--- config.mk ---
export PLATFORM = ihp-sg13g2
export DESIGN_NAME = cms_trace_controller
export DESIGN_NICKNAME = d
export VERILOG_FILES = /design/src/rtl/cms_trace_controller.sv
export SDC_FILE = /design/constraint.sdc
export NUM_CORES = 1
export LEC_CHECK = 0
export BUFFER_PORTS_ARGS = -buffer_cell sg13g2_buf_2
export CAP_MARGIN = 20
export CORE_MARGIN = 20
export CORE_UTILIZATION = 40
export DETAILED_ROUTE_END_ITERATION = 12
export PLACE_DENSITY = 0.65
export SYNTH_ARGS = -nofsm -noshare
export SYNTH_HDL_FRONTEND = slang
export SYNTH_SLANG_ARGS = --single-unit
--- constraint.sdc ---
create_clock -name clk -period 2.2 [get_ports clk]
set_input_delay 0.33 -clock clk [delete_from_list [all_inputs] [get_ports clk]]
set_output_delay 0.33 -clock clk [all_outputs]
set_load 0.05 [all_outputs]
--- src/rtl/cms_trace_controller.sv ---
// cms_trace_controller
//   Sequencing controller for the CMS trace path. It sits between the core's
//   retired-instruction stream and the trace FIFO. It owns the CMS control
//   registers and runs the trace state machine, which decides for each
//   retired instruction whether a trace item is written, dropped or ignored.
//
// Ports
//   clk, rst_n          : rising-edge clock, asynchronous active-low reset
//   ctrl_addr/wdata     : control register address and write data
//   ctrl_write_enable   : one-cycle write strobe
//   ctrl_read_enable    : read strobe; ctrl_rdata/ctrl_rdata_valid follow one cycle later
//   instr_valid/pc/instr: retired instruction (at most one per cycle)
//   filter_match        : the trace filter marks this instruction as a trace item
//   fifo_full           : the trace FIFO cannot accept a write this cycle
//   trace_*             : registered FIFO write strobe and item payload
//   tracing/wfi_stopped : state decodes (TRACING / STOPPED)
module cms_trace_controller #(
  parameter int XLEN               = 64,
  parameter int CTRL_ADDR_WIDTH    = 8,
  parameter int DROP_COUNTER_WIDTH = 16
) (
  input  logic                       clk,
  input  logic                       rst_n,
  input  logic [CTRL_ADDR_WIDTH-1:0] ctrl_addr,
  input  logic [XLEN-1:0]            ctrl_wdata,
  input  logic                       ctrl_write_enable,
  input  logic                       ctrl_read_enable,
  output logic [XLEN-1:0]            ctrl_rdata,
  output logic                       ctrl_rdata_valid,
  input  logic                       instr_valid,
  input  logic [XLEN-1:0]            pc,
  input  logic [31:0]                instr,
  input  logic                       filter_match,
  input  logic                       fifo_full,
  output logic                       trace_write,
  output logic [XLEN-1:0]            trace_pc,
  output logic [31:0]                trace_instr,
  output logic [XLEN-1:0]            trace_timestamp,
  output logic                       tracing,
  output logic                       wfi_stopped
);

  localparam logic [31:0] WFI_INSTR = 32'h1050_0073;

  localparam logic [CTRL_ADDR_WIDTH-1:0] A_START_EN   = CTRL_ADDR_WIDTH'(0);
  localparam logic [CTRL_ADDR_WIDTH-1:0] A_END_EN     = CTRL_ADDR_WIDTH'(1);
  localparam logic [CTRL_ADDR_WIDTH-1:0] A_START_ADDR = CTRL_ADDR_WIDTH'(2);
  localparam logic [CTRL_ADDR_WIDTH-1:0] A_END_ADDR   = CTRL_ADDR_WIDTH'(3);
  localparam logic [CTRL_ADDR_WIDTH-1:0] A_LOWER_EN   = CTRL_ADDR_WIDTH'(4);
  localparam logic [CTRL_ADDR_WIDTH-1:0] A_UPPER_EN   = CTRL_ADDR_WIDTH'(5);
  localparam logic [CTRL_ADDR_WIDTH-1:0] A_LOWER      = CTRL_ADDR_WIDTH'(6);
  localparam logic [CTRL_ADDR_WIDTH-1:0] A_UPPER      = CTRL_ADDR_WIDTH'(7);
  localparam logic [CTRL_ADDR_WIDTH-1:0] A_WFI_STOP   = CTRL_ADDR_WIDTH'(8);
  localparam logic [CTRL_ADDR_WIDTH-1:0] A_CLK_COUNT  = CTRL_ADDR_WIDTH'(9);
  localparam logic [CTRL_ADDR_WIDTH-1:0] A_LAST_TS    = CTRL_ADDR_WIDTH'(10);
  localparam logic [CTRL_ADDR_WIDTH-1:0] A_DROPPED    = CTRL_ADDR_WIDTH'(11);

  typedef enum logic [1:0] {
    ST_WAIT_START = 2'd0,
    ST_TRACING    = 2'd1,
    ST_STOPPED    = 2'd2
  } state_e;

  state_e                        state_q, state_d;
  logic                          start_en_q, start_en_d, end_en_q, end_en_d;
  logic                          lower_en_q, lower_en_d, upper_en_q, upper_en_d;
  logic [XLEN-1:0]               start_addr_q, start_addr_d, end_addr_q, end_addr_d;
  logic [XLEN-1:0]               lower_q, lower_d, upper_q, upper_d;
  logic [XLEN-1:0]               clk_counter_q, clk_counter_d;
  logic [XLEN-1:0]               last_ts_q, last_ts_d;
  logic [DROP_COUNTER_WIDTH-1:0] dropped_q, dropped_d;
  logic [XLEN-1:0]               ctrl_rdata_q, ctrl_rdata_d;
  logic                          ctrl_rdata_valid_q, ctrl_rdata_valid_d;
  logic                          trace_write_q, trace_write_d;
  logic [XLEN-1:0]               trace_pc_q, trace_pc_d;
  logic [31:0]                   trace_instr_q, trace_instr_d;
  logic [XLEN-1:0]               trace_ts_q, trace_ts_d;
  logic                          tracing_q, tracing_d, wfi_stopped_q, wfi_stopped_d;

  logic            is_wfi, start_hit, end_hit, in_range, eligible;
  logic            stop_write, release_write;
  logic [XLEN-1:0] read_value;

  // Every retirement decision is made against the register values held at
  // the start of the cycle; control writes land in the _d values only.
  always_comb begin
    is_wfi        = instr_valid && (instr == WFI_INSTR);
    // With START_EN clear the start trigger fires on any cycle in WAIT_START,
    // so the block drops straight into TRACING.
    start_hit     = (state_q == ST_WAIT_START) &&
                    (!start_en_q || (instr_valid && (pc == start_addr_q)));
    end_hit       = (state_q == ST_TRACING) && end_en_q && instr_valid && (pc == end_addr_q);
    in_range      = (!lower_en_q || (pc >= lower_q)) && (!upper_en_q || (pc <= upper_q));
    eligible      = instr_valid && filter_match && in_range && !is_wfi &&
                    ((state_q == ST_TRACING) || start_hit);
    stop_write    = ctrl_write_enable && (ctrl_addr == A_WFI_STOP) && (ctrl_wdata != '0);
    release_write = ctrl_write_enable && (ctrl_addr == A_WFI_STOP) && (ctrl_wdata == '0);

    state_d = state_q;
    case (state_q)
      // A WFI retiring alongside the release write keeps the block stopped.
      ST_STOPPED: if (release_write && !is_wfi) state_d = ST_WAIT_START;
      default: begin
        if (is_wfi || stop_write)     state_d = ST_STOPPED;
        else if (start_hit)           state_d = ST_TRACING;
        else if (end_hit)             state_d = ST_WAIT_START;
      end
    endcase
    tracing_d     = (state_d == ST_TRACING);
    wfi_stopped_d = (state_d == ST_STOPPED);

    clk_counter_d = clk_counter_q + 1'b1;

    trace_write_d = eligible && !fifo_full;
    trace_pc_d    = trace_pc_q;
    trace_instr_d = trace_instr_q;
    trace_ts_d    = trace_ts_q;
    last_ts_d     = last_ts_q;
    if (trace_write_d) begin
      trace_pc_d    = pc;
      trace_instr_d = instr;
      trace_ts_d    = clk_counter_q;
      last_ts_d     = clk_counter_q;
    end

    dropped_d = dropped_q;
    if (eligible && fifo_full && (dropped_q != {DROP_COUNTER_WIDTH{1'b1}}))
      dropped_d = dropped_q + 1'b1;

    start_en_d   = start_en_q;
    end_en_d     = end_en_q;
    lower_en_d   = lower_en_q;
    upper_en_d   = upper_en_q;
    start_addr_d = start_addr_q;
    end_addr_d   = end_addr_q;
    lower_d      = lower_q;
    upper_d      = upper_q;
    if (ctrl_write_enable) begin
      case (ctrl_addr)
        A_START_EN:   start_en_d   = ctrl_wdata[0];
        A_END_EN:     end_en_d     = ctrl_wdata[0];
        A_START_ADDR: start_addr_d = ctrl_wdata;
        A_END_ADDR:   end_addr_d   = ctrl_wdata;
        A_LOWER_EN:   lower_en_d   = ctrl_wdata[0];
        A_UPPER_EN:   upper_en_d   = ctrl_wdata[0];
        A_LOWER:      lower_d      = ctrl_wdata;
        A_UPPER:      upper_d      = ctrl_wdata;
        default: ;
      endcase
    end

    // Reads see the pre-write register values, so a same-cycle read and
    // write of one address returns the old contents.
    case (ctrl_addr)
      A_START_EN:   read_value = XLEN'(start_en_q);
      A_END_EN:     read_value = XLEN'(end_en_q);
      A_START_ADDR: read_value = start_addr_q;
      A_END_ADDR:   read_value = end_addr_q;
      A_LOWER_EN:   read_value = XLEN'(lower_en_q);
      A_UPPER_EN:   read_value = XLEN'(upper_en_q);
      A_LOWER:      read_value = lower_q;
      A_UPPER:      read_value = upper_q;
      A_WFI_STOP:   read_value = XLEN'(state_q == ST_STOPPED);
      A_CLK_COUNT:  read_value = clk_counter_q;
      A_LAST_TS:    read_value = last_ts_q;
      A_DROPPED:    read_value = XLEN'(dropped_q);
      default:      read_value = '0;
    endcase
    ctrl_rdata_d       = ctrl_read_enable ? read_value : ctrl_rdata_q;
    ctrl_rdata_valid_d = ctrl_read_enable;
  end

  always_ff @(posedge clk or negedge rst_n) begin
    if (!rst_n) begin
      state_q            <= ST_WAIT_START;
      start_en_q         <= 1'b0;
      end_en_q           <= 1'b0;
      lower_en_q         <= 1'b0;
      upper_en_q         <= 1'b0;
      start_addr_q       <= '0;
      end_addr_q         <= '0;
      lower_q            <= '0;
      upper_q            <= '0;
      clk_counter_q      <= '0;
      last_ts_q          <= '0;
      dropped_q          <= '0;
      ctrl_rdata_q       <= '0;
      ctrl_rdata_valid_q <= 1'b0;
      trace_write_q      <= 1'b0;
      trace_pc_q         <= '0;
      trace_instr_q      <= '0;
      trace_ts_q         <= '0;
      tracing_q          <= 1'b0;
      wfi_stopped_q      <= 1'b0;
    end else begin
      state_q            <= state_d;
      start_en_q         <= start_en_d;
      end_en_q           <= end_en_d;
      lower_en_q         <= lower_en_d;
      upper_en_q         <= upper_en_d;
      start_addr_q       <= start_addr_d;
      end_addr_q         <= end_addr_d;
      lower_q            <= lower_d;
      upper_q            <= upper_d;
      clk_counter_q      <= clk_counter_d;
      last_ts_q          <= last_ts_d;
      dropped_q          <= dropped_d;
      ctrl_rdata_q       <= ctrl_rdata_d;
      ctrl_rdata_valid_q <= ctrl_rdata_valid_d;
      trace_write_q      <= trace_write_d;
      trace_pc_q         <= trace_pc_d;
      trace_instr_q      <= trace_instr_d;
      trace_ts_q         <= trace_ts_d;
      tracing_q          <= tracing_d;
      wfi_stopped_q      <= wfi_stopped_d;
    end
  end

  assign ctrl_rdata       = ctrl_rdata_q;
  assign ctrl_rdata_valid = ctrl_rdata_valid_q;
  assign trace_write      = trace_write_q;
  assign trace_pc         = trace_pc_q;
  assign trace_instr      = trace_instr_q;
  assign trace_timestamp  = trace_ts_q;
  assign tracing          = tracing_q;
  assign wfi_stopped      = wfi_stopped_q;

endmodule

==> summary.md, run 1 <==
| Metric | Value |
|---|---|
| Hold Path Origin | `instr[31]` |
| Vias | `24400` |
| Die Span Y | `406 µm` |
| GR Util Metal2 | `27.1%` |
| Routed Antenna Nets | `0` |
| GRT overflow | `0` |
| Reg-to-Reg Start | `lower_q[43]` |
| DP Area | `60100 µm²` |
| Failing checks | `fanout limit, setup timing` |
| Clock Sinks | `570` |
| Max-fanout violation count | `1` |
| Setup repair after global routing missed its margin | `true` |
| GR Util Metal4 | `0.714%` |
| Netlist cell types | `32` |
| Max VDD drop | `0.00652 V` |
| Status | `finished with violations` |
| Worst reg2reg path depth | `16` |
| Largest net degree at the start of global routing | `17` |
| Hold path endpoint | `trace_instr[31]` |
| Root Buffer | `buf_16` |
| Crit path max-delay cell type | `nand4_1` |
| FF-to-FF End | `trace_timestamp[33]` |
| Number of port buffers | `402` |
| HPWL Detailed | `127000 µm` |
| Mapped Area | `53500 µm²` |
| Cell Rows | `96` |
| Ys Warns | `1` |
| H-tree depth | `4` |
| Arrival time at the worst endpoint | `2.45 ns` |
| Final setup violation count | `152` |
| Worst EP required | `2.42 ns` |
| DRT iter0 DRCs | `1821` |
| Most common cell after layout, fill and taps aside | `dfrbpq_1` |
| Type of origin of the critical path | `flip-flop` |
| CP max FO | `7` |
| Global-route wire length before repair | `214000 µm` |
| Tcrit/Tclk final | `102%` |
| Max-cap violations | `0` |
| Crit-path cells | `or2_1, a221oi_1, nand4_1, buf_4, nor4_2, buf_2, nand2_2, a21oi_2, nand3b_1, nand2_1, nand3_1, buf_4, buf_16, buf_16, buf_16, mux2_1` |
| Initial Util | `40.4%` |
| GPL Wtd Cong | `0.589` |
| Final layout net count | `3780` |
| Total CTS buffers | `89` |
| #FFs+latches synth | `570` |
| Initial antenna violation count | `0` |
| Area of the core | `133000 µm²` |
| Total GRT Usage | `11.8%` |
| Slew @ Worst Pin | `0.459 ns` |
| Most frequent cells in the layout | `563 x dfrbpq_1, 516 x buf_1, 504 x buf_2` |
| Drt total wl | `154000 µm` |
| GRT busiest layer | `Metal2` |
| Slew Limit Fails | `0` |
| Tap cell count | `0` |
| Syn Area/Cell | `19.2 µm²` |
| Die width | `406 µm` |
| Fin area | `66100 µm²` |
| Cts hold-fix bufs | `0` |
| Crit path buffers/inverters | `6` |
| Vias in the first global route | `24900` |
| Post-Route Skew | `0.0172 ns` |
| Clock Latency Late Sink | `0.35 ns` |
| Layout cell share with drive strength beyond 1 | `20.1%` |
| Leak | `4650 nW` |
| R2R setup slack | `-0.04 ns` |
| Worst Slack Setup Final | `-0.0369 ns` |
| CP delay by family, top | `simple AND/OR/NAND/NOR gates` |
| DRC viols | `0` |
| Most used cell, CP | `buf_16` |
| Area Growth Syn to Fin | `23.6%` |
| Drt first pass iters | `5` |
| Worst min path class | `in -> reg` |
| Die area | `165000 µm²` |
| WL per Instance | `42.7 µm` |
| Mapped Cells | `2781` |
| Sequential element share of the synthesized area | `52.2%` |
| Worst setup EP type | `flip-flop` |
| Antenna cells | `0` |
| Dpl ws | `-0.544 ns` |
| # IOs | `403` |
| Hold path depth | `2` |
| Deepest clock path buffer count | `3` |
| Min cycle time layout | `2.24 ns` |
| P per Cell Area | `417 nW/µm²` |
| WS Path Type | `reg -> reg` |
| Clk slew on worst S/H paths | `0.02 ns` |
| CTS tree | `built` |
| Max_slew headroom | `81.7%` |
| Slowest cell delay on critical path | `0.21 ns` |
| Routed vias/inst | `6.75` |
| Net count after synthesis | `2956` |
| Metal3 Track Usage GR | `20.1%` |
| Endpoints failing hold | `0` |
| Fmax | `0.447 GHz` |
==> where the power goes <==
part | internal (mW) | switching, mW | total [mW]
sequential | 14.8 | 0.322 | 15.1
combinational | 1.08 | 1.65 | 2.73
clock | 6.46 | 3.27 | 9.74
==> routing by layer <==
metal	routed length [µm]	part of all wire, %
Metal5	204	0.13
Metal4	8450	5.5
Metal3	72500	47
Metal2	73100	47
==> worst max-delay path by stage <==
stage / end / startpoint / cells past startpoint / slack [ns]
global route: clk_counter_q[59] / clk_counter_q[2] / 15 / -0.24
floorplan: clk_counter_q[63] / clk_counter_q[2] / 15 / 0.02
global placement: trace_pc[1] / pc[32] / 14 / -0.59
CTS: clk_counter_q[62] / clk_counter_q[0] / 15 / -0.03
finish: trace_timestamp[33] / lower_q[43] / 16 / -0.04
detailed placement: trace_pc[1] / pc[63] / 15 / -0.54
==> repair_timing <==
action | in CTS | in global routing
endpoints found under the setup margin | 186 | 185
pin swaps | 19 | 19
hold endpoints to repair | 0 | 0
cloned | 0 | 0
setup buffers | 6 | 25
resized for setup | 21 | 96
==> flip-flops by register name (all words and copies together) (netlist names), 2 cells and up <==
| register | count |
|---|---|
| trace_pc | 64 |
| lower_q | 64 |
| start_addr_q | 64 |
| upper_q | 64 |
| ctrl_rdata | 64 |
| end_addr_q | 64 |
| trace_timestamp | 64 |
| state_q | 2 |
| dropped_q | 16 |
| clk_counter_q | 64 |
| trace_instr | 32 |
==> layout make-up <==
type                            count  area (µm²)
Timing Repair Buffer             1109       10900
Sequential cell                   570       27900
Multi-Input combinational cell   1722       22200
Inverter                          113         615
Fill cell                        7262       66400
Clock inverter                      1        5.44
Clock buffer                       98        4450
==> per-stage QoR <==
stage | power (mW) | hold slack (ns) | util (%) | TNS (ns) | instances
6_report | 27.6 | 0.187 | 49.9 | -2.96 | 3613
5_1_grt | 28.2 | 0.0909 | 49.9 | -21.58 | 3613
4_1_cts | 27.5 | 0.113 | 48.8 | -0.0333 | 3588
3_5_place_dp | 17.8 | 0.293 | 45.3 | -86.54 | 3483
3_3_place_gp | 17.8 | 0.285 | 45.3 | -94.51 | 3481
2_1_floorplan | 16.7 | 0.269 | - | 0 | 2781
==> kinds of logic (layout without fill, tap and decap cells) <==
kind of cell	Yosys count	count (layout)	synth area share [%]
XOR/XNOR	216	216	5.86
AO/OA/AOI/OAI	372	372	7.44
buffers and inverters	489	1321	6.65
multiplexers	484	484	16.5
AND/OR/NAND/NOR	650	650	11.4
flip-flops	570	570	52.2
==> synthesized netlist by cell type <==
| master | count | share of area, % |
|---|---|---|
| a21oi_1 | 47 | 0.80 |
| nor4_2 | 2 | 0.081 |
| nor2b_1 | 91 | 1.5 |
| nor2_1 | 52 | 0.71 |
| xnor2_1 | 127 | 3.4 |
| nand2_1 | 95 | 1.3 |
| nand3b_1 | 4 | 0.095 |
| nor3_1 | 25 | 0.42 |
| buf_8 | 5 | 0.22 |
| a21o_1 | 12 | 0.28 |
| and2_1 | 18 | 0.31 |
| buf_2 | 21 | 0.36 |
| xor2_1 | 89 | 2.4 |
| inv_1 | 113 | 1.2 |
| nor3_2 | 1 | 0.031 |
| nand2b_1 | 85 | 1.4 |
| or3_1 | 4 | 0.095 |
| or2_1 | 10 | 0.17 |
| and3_1 | 11 | 0.26 |
| nand3_1 | 94 | 1.6 |
| mux4_1 | 1 | 0.071 |
| nand4_1 | 77 | 1.6 |
| mux2_1 | 483 | 16 |
| a221oi_1 | 38 | 1.0 |
| o21ai_1 | 76 | 1.3 |
| nor4_1 | 63 | 1.3 |
| dfrbpq_1 | 570 | 52 |
| buf_4 | 13 | 0.35 |
| or4_1 | 4 | 0.11 |
| a22oi_1 | 199 | 4.0 |
| buf_1 | 337 | 4.6 |
| and4_1 | 14 | 0.38 |
(Power assumes the default switching activity.)
==> run 2, diff against run 1 <==
Settings changed: CELL_PAD_IN_SITES_DETAIL_PLACEMENT set to 1, CELL_PAD_IN_SITES_GLOBAL_PLACEMENT set to 1, PLACE_DENSITY 0.65 to 0.76, REMOVE_ABC_BUFFERS set to 1.
==> summary.md, run 2 (same netlist as run 1, synthesis figures left out) <==
| Metric | Value |
|---|---|
| Status | `finished with violations` |
| Failing checks | `fanout limit, setup timing` |
| Routed vias/inst | `7.06` |
| Clk slew on worst S/H paths | `0.03 ns` |
| Die area | `165000 µm²` |
| Worst setup EP type | `flip-flop` |
| Worst min path class | `in -> reg` |
| Area Growth Syn to Fin | `23.8%` |
| Fill cell count | `8408` |
| GRT overflow | `0` |
| CTS tree | `built` |
| Die width | `406 µm` |
| R2R setup slack | `-0.27 ns` |
| Slew @ Worst Pin | `0.446 ns` |
| HPWL Detailed | `137000 µm` |
| GPL Wtd Cong | `0.612` |
| Setup repair after global routing missed its margin | `true` |
| WL per Instance | `46.6 µm` |
| Most frequent cells in the layout | `566 x dfrbpq_1, 513 x buf_2, 504 x buf_1` |
| DRC viols | `0` |
| Min cycle time layout | `2.47 ns` |
| Max VDD drop | `0.0255 V` |
| Endpoints failing hold | `0` |
| TNS Setup | `-20.27 ns` |
| Multi-input combinational cell area | `22100 µm²` |
| Type of origin of the critical path | `flip-flop` |
| Total GRT Usage | `12.9%` |
| Root Buffer | `buf_16` |
| Deepest clock path buffer count | `3` |
| Vias in the first global route | `26500` |
| WS Path Type | `reg -> reg` |
| Largest net degree at the start of global routing | `17` |
| Area of the core | `133000 µm²` |
| H-tree depth | `4` |
| Worst reg2reg path depth | `13` |
| Final layout net count | `3786` |
| Initial Util | `40.4%` |
| DRT iter0 DRCs | `2026` |
| Clock Sinks | `570` |
| Max-fanout violation count | `1` |
| Vias | `25600` |
| Drt total wl | `169000 µm` |
| Global-route wire length before repair | `237000 µm` |
| Max-cap violations | `0` |
| Clock Latency Late Sink | `0.35 ns` |
| CP max FO | `6` |
| Critical Path End | `dropped_q[3]` |
| FF-to-FF End | `dropped_q[3]` |
| Leak | `4300 nW` |
| Worst Slack Setup Final | `-0.271 ns` |
| Crit path from | `upper_q[19]` |
| Most common cell after layout, fill and taps aside | `dfrbpq_1` |
| Slew Limit Fails | `0` |
| Total CTS buffers | `89` |
| Number of port buffers | `402` |
| Die Span Y | `406 µm` |
| Tap cell count | `0` |
| Hold_ws | `0.194 ns` |
| Reg-to-Reg Start | `upper_q[19]` |
| Dpl ws | `-0.567 ns` |
| Layout cell share with drive strength beyond 1 | `20.5%` |
| Final setup violation count | `176` |
| Max_slew headroom | `82.2%` |
| Worst EP required | `2.41 ns` |
| Antenna cells | `0` |
| Initial antenna violation count | `0` |
| Tcrit/Tclk final | `112%` |
| Fmax | `0.405 GHz` |
| P per Cell Area | `419 nW/µm²` |
| Cell Rows | `96` |
| Routed Antenna Nets | `0` |
| Arrival time at the worst endpoint | `2.68 ns` |
| Flip-flop and latch area | `27900 µm²` |
| Cts hold-fix bufs | `0` |
| Post-Route Skew | `0.00944 ns` |
| # IOs | `403` |
| Drt first pass iters | `5` |
[run 2: cell types whose count changed in the layout (fill, tap and decap cells not counted), moves of 2 or more]
cell and delta:
buf_4 +3, buf_2 +9, nand2_2 +2, dfrbpq_2 -3, nor4_2 -4, buf_8 +7, inv_1 -2, dfrbpq_1 +3
nand2_1 -2, buf_1 -12, nor3_2 -2, nor4_1 +4, nor3_1 +2
[run 2: repair_timing]
action / in CTS / in global routing
gates resized for setup: 75 / 36
pin swaps: 24 / 14
setup endpoints to repair: 186 / 190
setup buffers: 23 / 17
[run 2: worst max-delay path, stage by stage, from the launching register on]
cell and delay (ns):
dfrbpq_1 0.19, xor2_1 0.11, nor4_1 0.40, nand4_1 0.19, or4_1 0.23, nor2_1 0.14, nand2b_1 0.11, a21oi_1 0.09
buf_1 0.10, a221oi_1 0.21, buf_4 0.19, buf_8 0.09, nand4_1 0.16, xnor2_1 0.14
[run 2: stage by stage]
step | power, mW | instances | instance area [µm²] | util, %
floorplan | 16.7 | 2405 | 50500 | -
global placement | 17.8 | 3486 | 60400 | 45.6
detailed placement | 17.9 | 3486 | 60400 | 45.6
CTS | 27.6 | 3606 | 65900 | 49.8
global route | 28.2 | 3618 | 66200 | 50.0
finish | 27.7 | 3618 | 66200 | 50.0
[run 2: routing by layer]
metal,part of all wire (%),wire length [µm],global-route usage (%)
Metal2,50,83500,31.1
Metal3,45,75700,20.8
Metal4,5.1,8630,0.655
Metal5,0.39,663,0.129
[run 2: area by class of cell]
class | count | area share (%)
inverter | 113 | 0.937
sequential | 570 | 42.2
clock buffer | 98 | 6.71
multi-input combinational | 1722 | 33.4
timing repair buffer | 1115 | 16.7
[run 2: power breakdown]
part / internal [mW] / switching [mW]
logic: 1.08 / 1.70
clock network: 6.46 / 3.30
registers: 14.8 / 0.364
total: 22.4 / 5.37
[run 2: worst min-delay path by stage]
stage	from	end	slack (ns)	cells after the start
2_1_floorplan	dropped_q[10]	dropped_q[10]	0.27	1
3_3_place_gp	dropped_q[3]	dropped_q[3]	0.29	1
3_5_place_dp	dropped_q[5]	dropped_q[5]	0.29	1
4_1_cts	instr[6]	trace_instr[6]	0.12	2
5_1_grt	instr[21]	trace_instr[21]	0.11	2
6_report	instr[8]	trace_instr[8]	0.19	2
==> run 3, diff against run 2 <==
Settings changed: ABC_AREA set to 1, PLACE_DENSITY 0.76 to 0.79.
==> summary.md, run 3 <==
| Metric | Value |
|---|---|
| Max_slew headroom | `80.6%` |
| Netlist cell types | `35` |
| Routed Antenna Nets | `0` |
| GRT overflow | `0` |
| Mapped Cells | `3627` |
| Mux cell area share after synthesis | `0.0334%` |
| Clock Latency Late Sink | `0.36 ns` |
| Crit path buffers/inverters | `7` |
| DRT iter0 DRCs | `2735` |
| Worst EP required | `2.41 ns` |
| Routed vias/inst | `6.81` |
| Failing checks | `fanout limit, setup timing` |
| DRT Metal2 WL | `99600 µm` |
| Global-route wire length before repair | `276000 µm` |
| Largest net degree at the start of global routing | `17` |
| TNS Setup | `-57.76 ns` |
| Syn Area/Cell | `15.0 µm²` |
| CP delay by family, top | `simple AND/OR/NAND/NOR gates` |
| Root Buffer | `buf_16` |
| Initial antenna violation count | `1` |
| Layout cell share with drive strength beyond 1 | `21.7%` |
| Combinational power share | `10.8%` |
| Final layout net count | `5072` |
| CTS tree | `built` |
| Status | `finished with violations` |
| Total CTS buffers | `89` |
| Slowest cell delay on critical path | `0.25 ns` |
| Max-fanout violation count | `1` |
| H-tree depth | `4` |
| P per Cell Area | `386 nW/µm²` |
| Largest cells by area after synthesis | `dfrbpq_1 51%, nand2_1 11%, o21ai_1 5.3%` |
| Internal | `22.3 mW` |
| Clock Sinks | `570` |
| Area Growth Syn to Fin | `33.6%` |
| Ys Warns | `1` |
| Routed wl Metal4 | `15700 µm` |
| Crit. path cell count | `21` |
| Fmax | `0.378 GHz` |
| Synth cell count leaders | `809 x nand2_1, 570 x dfrbpq_1, 396 x inv_1` |
| Switching share of power | `20.4%` |
| Area share of and/or/nand/nor cells after synthesis | `23.6%` |
| Endpoints failing hold | `0` |
| Seq pwr share | `54.0%` |
| Routed wl Metal3 | `86100 µm` |
| Compound-Gate Fraction of Synth Area | `13.0%` |
| Die Span Y | `409 µm` |
| Final setup violation count | `207` |
| Die area | `167000 µm²` |
| Worst Slack Setup Final | `-0.443 ns` |
| Slew Limit Fails | `0` |
| #FFs+latches synth | `570` |
| DRC viols | `0` |
| Worst setup EP type | `flip-flop` |
| Number of port buffers | `402` |
| Mapped Area | `54400 µm²` |
| HPWL Detailed | `157000 µm` |
| Drt first pass iters | `5` |
| Leak | `3790 nW` |
| Dpl ws | `-0.741 ns` |
| Arrival time at the worst endpoint | `2.86 ns` |
| Deepest clock path buffer count | `3` |
| Main combinational cell family by area after synthesis | `simple AND/OR/NAND/NOR gates` |
| Setup repair after global routing missed its margin | `true` |
| Total GRT Usage | `14.9%` |
| Die width | `409 µm` |
| Yosys top cell area share | `51.3%` |
| WL per Instance | `41.2 µm` |
| Area of the core | `134000 µm²` |
| Vias | `33400` |
| WS Path Type | `reg -> reg` |
| CP max FO | `2` |
| Vias in the first global route | `32400` |
| Cell Rows | `96` |
| Post-Route Skew | `0.0237 ns` |
| Worst min path class | `in -> reg` |
| Antenna cells | `0` |
| Min cycle time layout | `2.64 ns` |
| Worst reg2reg path depth | `21` |
| Cell taking the most area after synthesis | `dfrbpq_1` |
| Clk slew on worst S/H paths | `0.03 ns` |
| Crit path max-delay cell type | `nor4_2` |
| Drt total wl | `202000 µm` |
| Most frequent cells in the layout | `815 x buf_1, 567 x dfrbpq_1, 560 x nand2_1` |
| Most common cell after layout, fill and taps aside | `buf_1` |
| Initial Util | `40.7%` |
| Sequential element share of the synthesized area | `51.3%` |
| Hold path depth | `3` |
| # IOs | `403` |
| Ys flop type | `dfrbpq_1` |
| Tap cell count | `0` |
| Clock share of power | `35.3%` |
| Most frequent cell after synthesis | `nand2_1` |
| Tcrit/Tclk final | `120%` |
| Max VDD drop | `0.00851 V` |
| Type of origin of the critical path | `flip-flop` |
| GPL Wtd Cong | `0.561` |
| Design Power | `28.1 mW` |
| Crit-path cells | `nand3_1, buf_1, nor3_2, buf_2, nand2_2, buf_1, buf_2, inv_4, nand3_1, buf_4, nor3_2, buf_8, nand3_1, nor4_2, nand2_2, nor3_2, nand2_2, nor3_2, nand2_2, nor2_2, xor2_1` |
| P_sw | `5.73 mW` |
| Fraction of synthesized cell area in xor and xnor cells | `3.71%` |
| Max-cap violations | `0` |
| Slew @ Worst Pin | `0.487 ns` |
run 3: worst min-delay path: stages:
cell	delay, ns
buf_2	0.06
nand4_1	0.04
nand2_1	0.04
run 3: final timing paths:
check / from / to / slack [ns]
setup reg to reg: clk_counter_q[0] / clk_counter_q[60] / -0.44
hold reg to reg: trace_instr[24] / trace_instr[24] / 0.28
max in group asynchronous: rst_n / end_addr_q[41] / 0.76
hold / removal: instr[0] / trace_instr[0] / 0.15
min in group asynchronous: rst_n / lower_q[20] / 0.50
setup / recovery: clk_counter_q[0] / clk_counter_q[60] / -0.44
run 3: cell type report:
type,count,area (µm²)
multi-input combinational,2348,22900
fill,9082,60900
clock buffer,98,4450
inverter,397,2170
timing repair buffer,1491,15200
sequential,570,27900
run 3: power groups by stage:
stage	Sequential, mW	Clock [mW]	Combinational (mW)
finish	15.1	9.89	3.03
global route	15.2	10.2	3.21
CTS	15.1	9.79	2.79
detailed placement	15.2	0	2.70
global placement	15.2	0	2.63
floorplan	15.7	0	0.747
run 3: through the flow:
| step | std cells | util (%) | area (µm²) | hold WS, ns |
|---|---|---|---|---|
| 6_report | 4904 | 54.4 | 72700 | 0.153 |
| 5_1_grt | 4904 | 54.4 | 72700 | 0.0349 |
| 4_1_cts | 4899 | 52.6 | 70200 | 0.0587 |
| 3_5_place_dp | 4718 | 48.3 | 64600 | 0.278 |
| 3_3_place_gp | 4717 | 48.3 | 64500 | 0.274 |
| 2_1_floorplan | 3315 | - | 52000 | 0.267 |
run 3: cells by family (layout without fill, tap and decap cells):
group	after synthesis	after routing
and+or+nand+nor	1534	1534
buffers and inverters	709	1986
AOI/OAI and AO/OA	674	674
DFF	570	570
xor gates and xnor gates	139	139
muxes	1	1
run 3: routing by layer:
layer   vias to the layer above  global-route usage, %  share of wire [%]
Metal1                    15300                      -                  -
Metal2                    16500                   36.2                 49
Metal3                     1643                   22.9                 43
Metal4                       41                   1.52                7.8
Metal5                        -                  0.198               0.32
run 3: repair_timing:
action,4_1_cts,5_1_grt
gates resized for setup,95,346
setup endpoints to repair,186,212
setup buffers,85,45
hold buffers,0,0
pin swaps,16,114
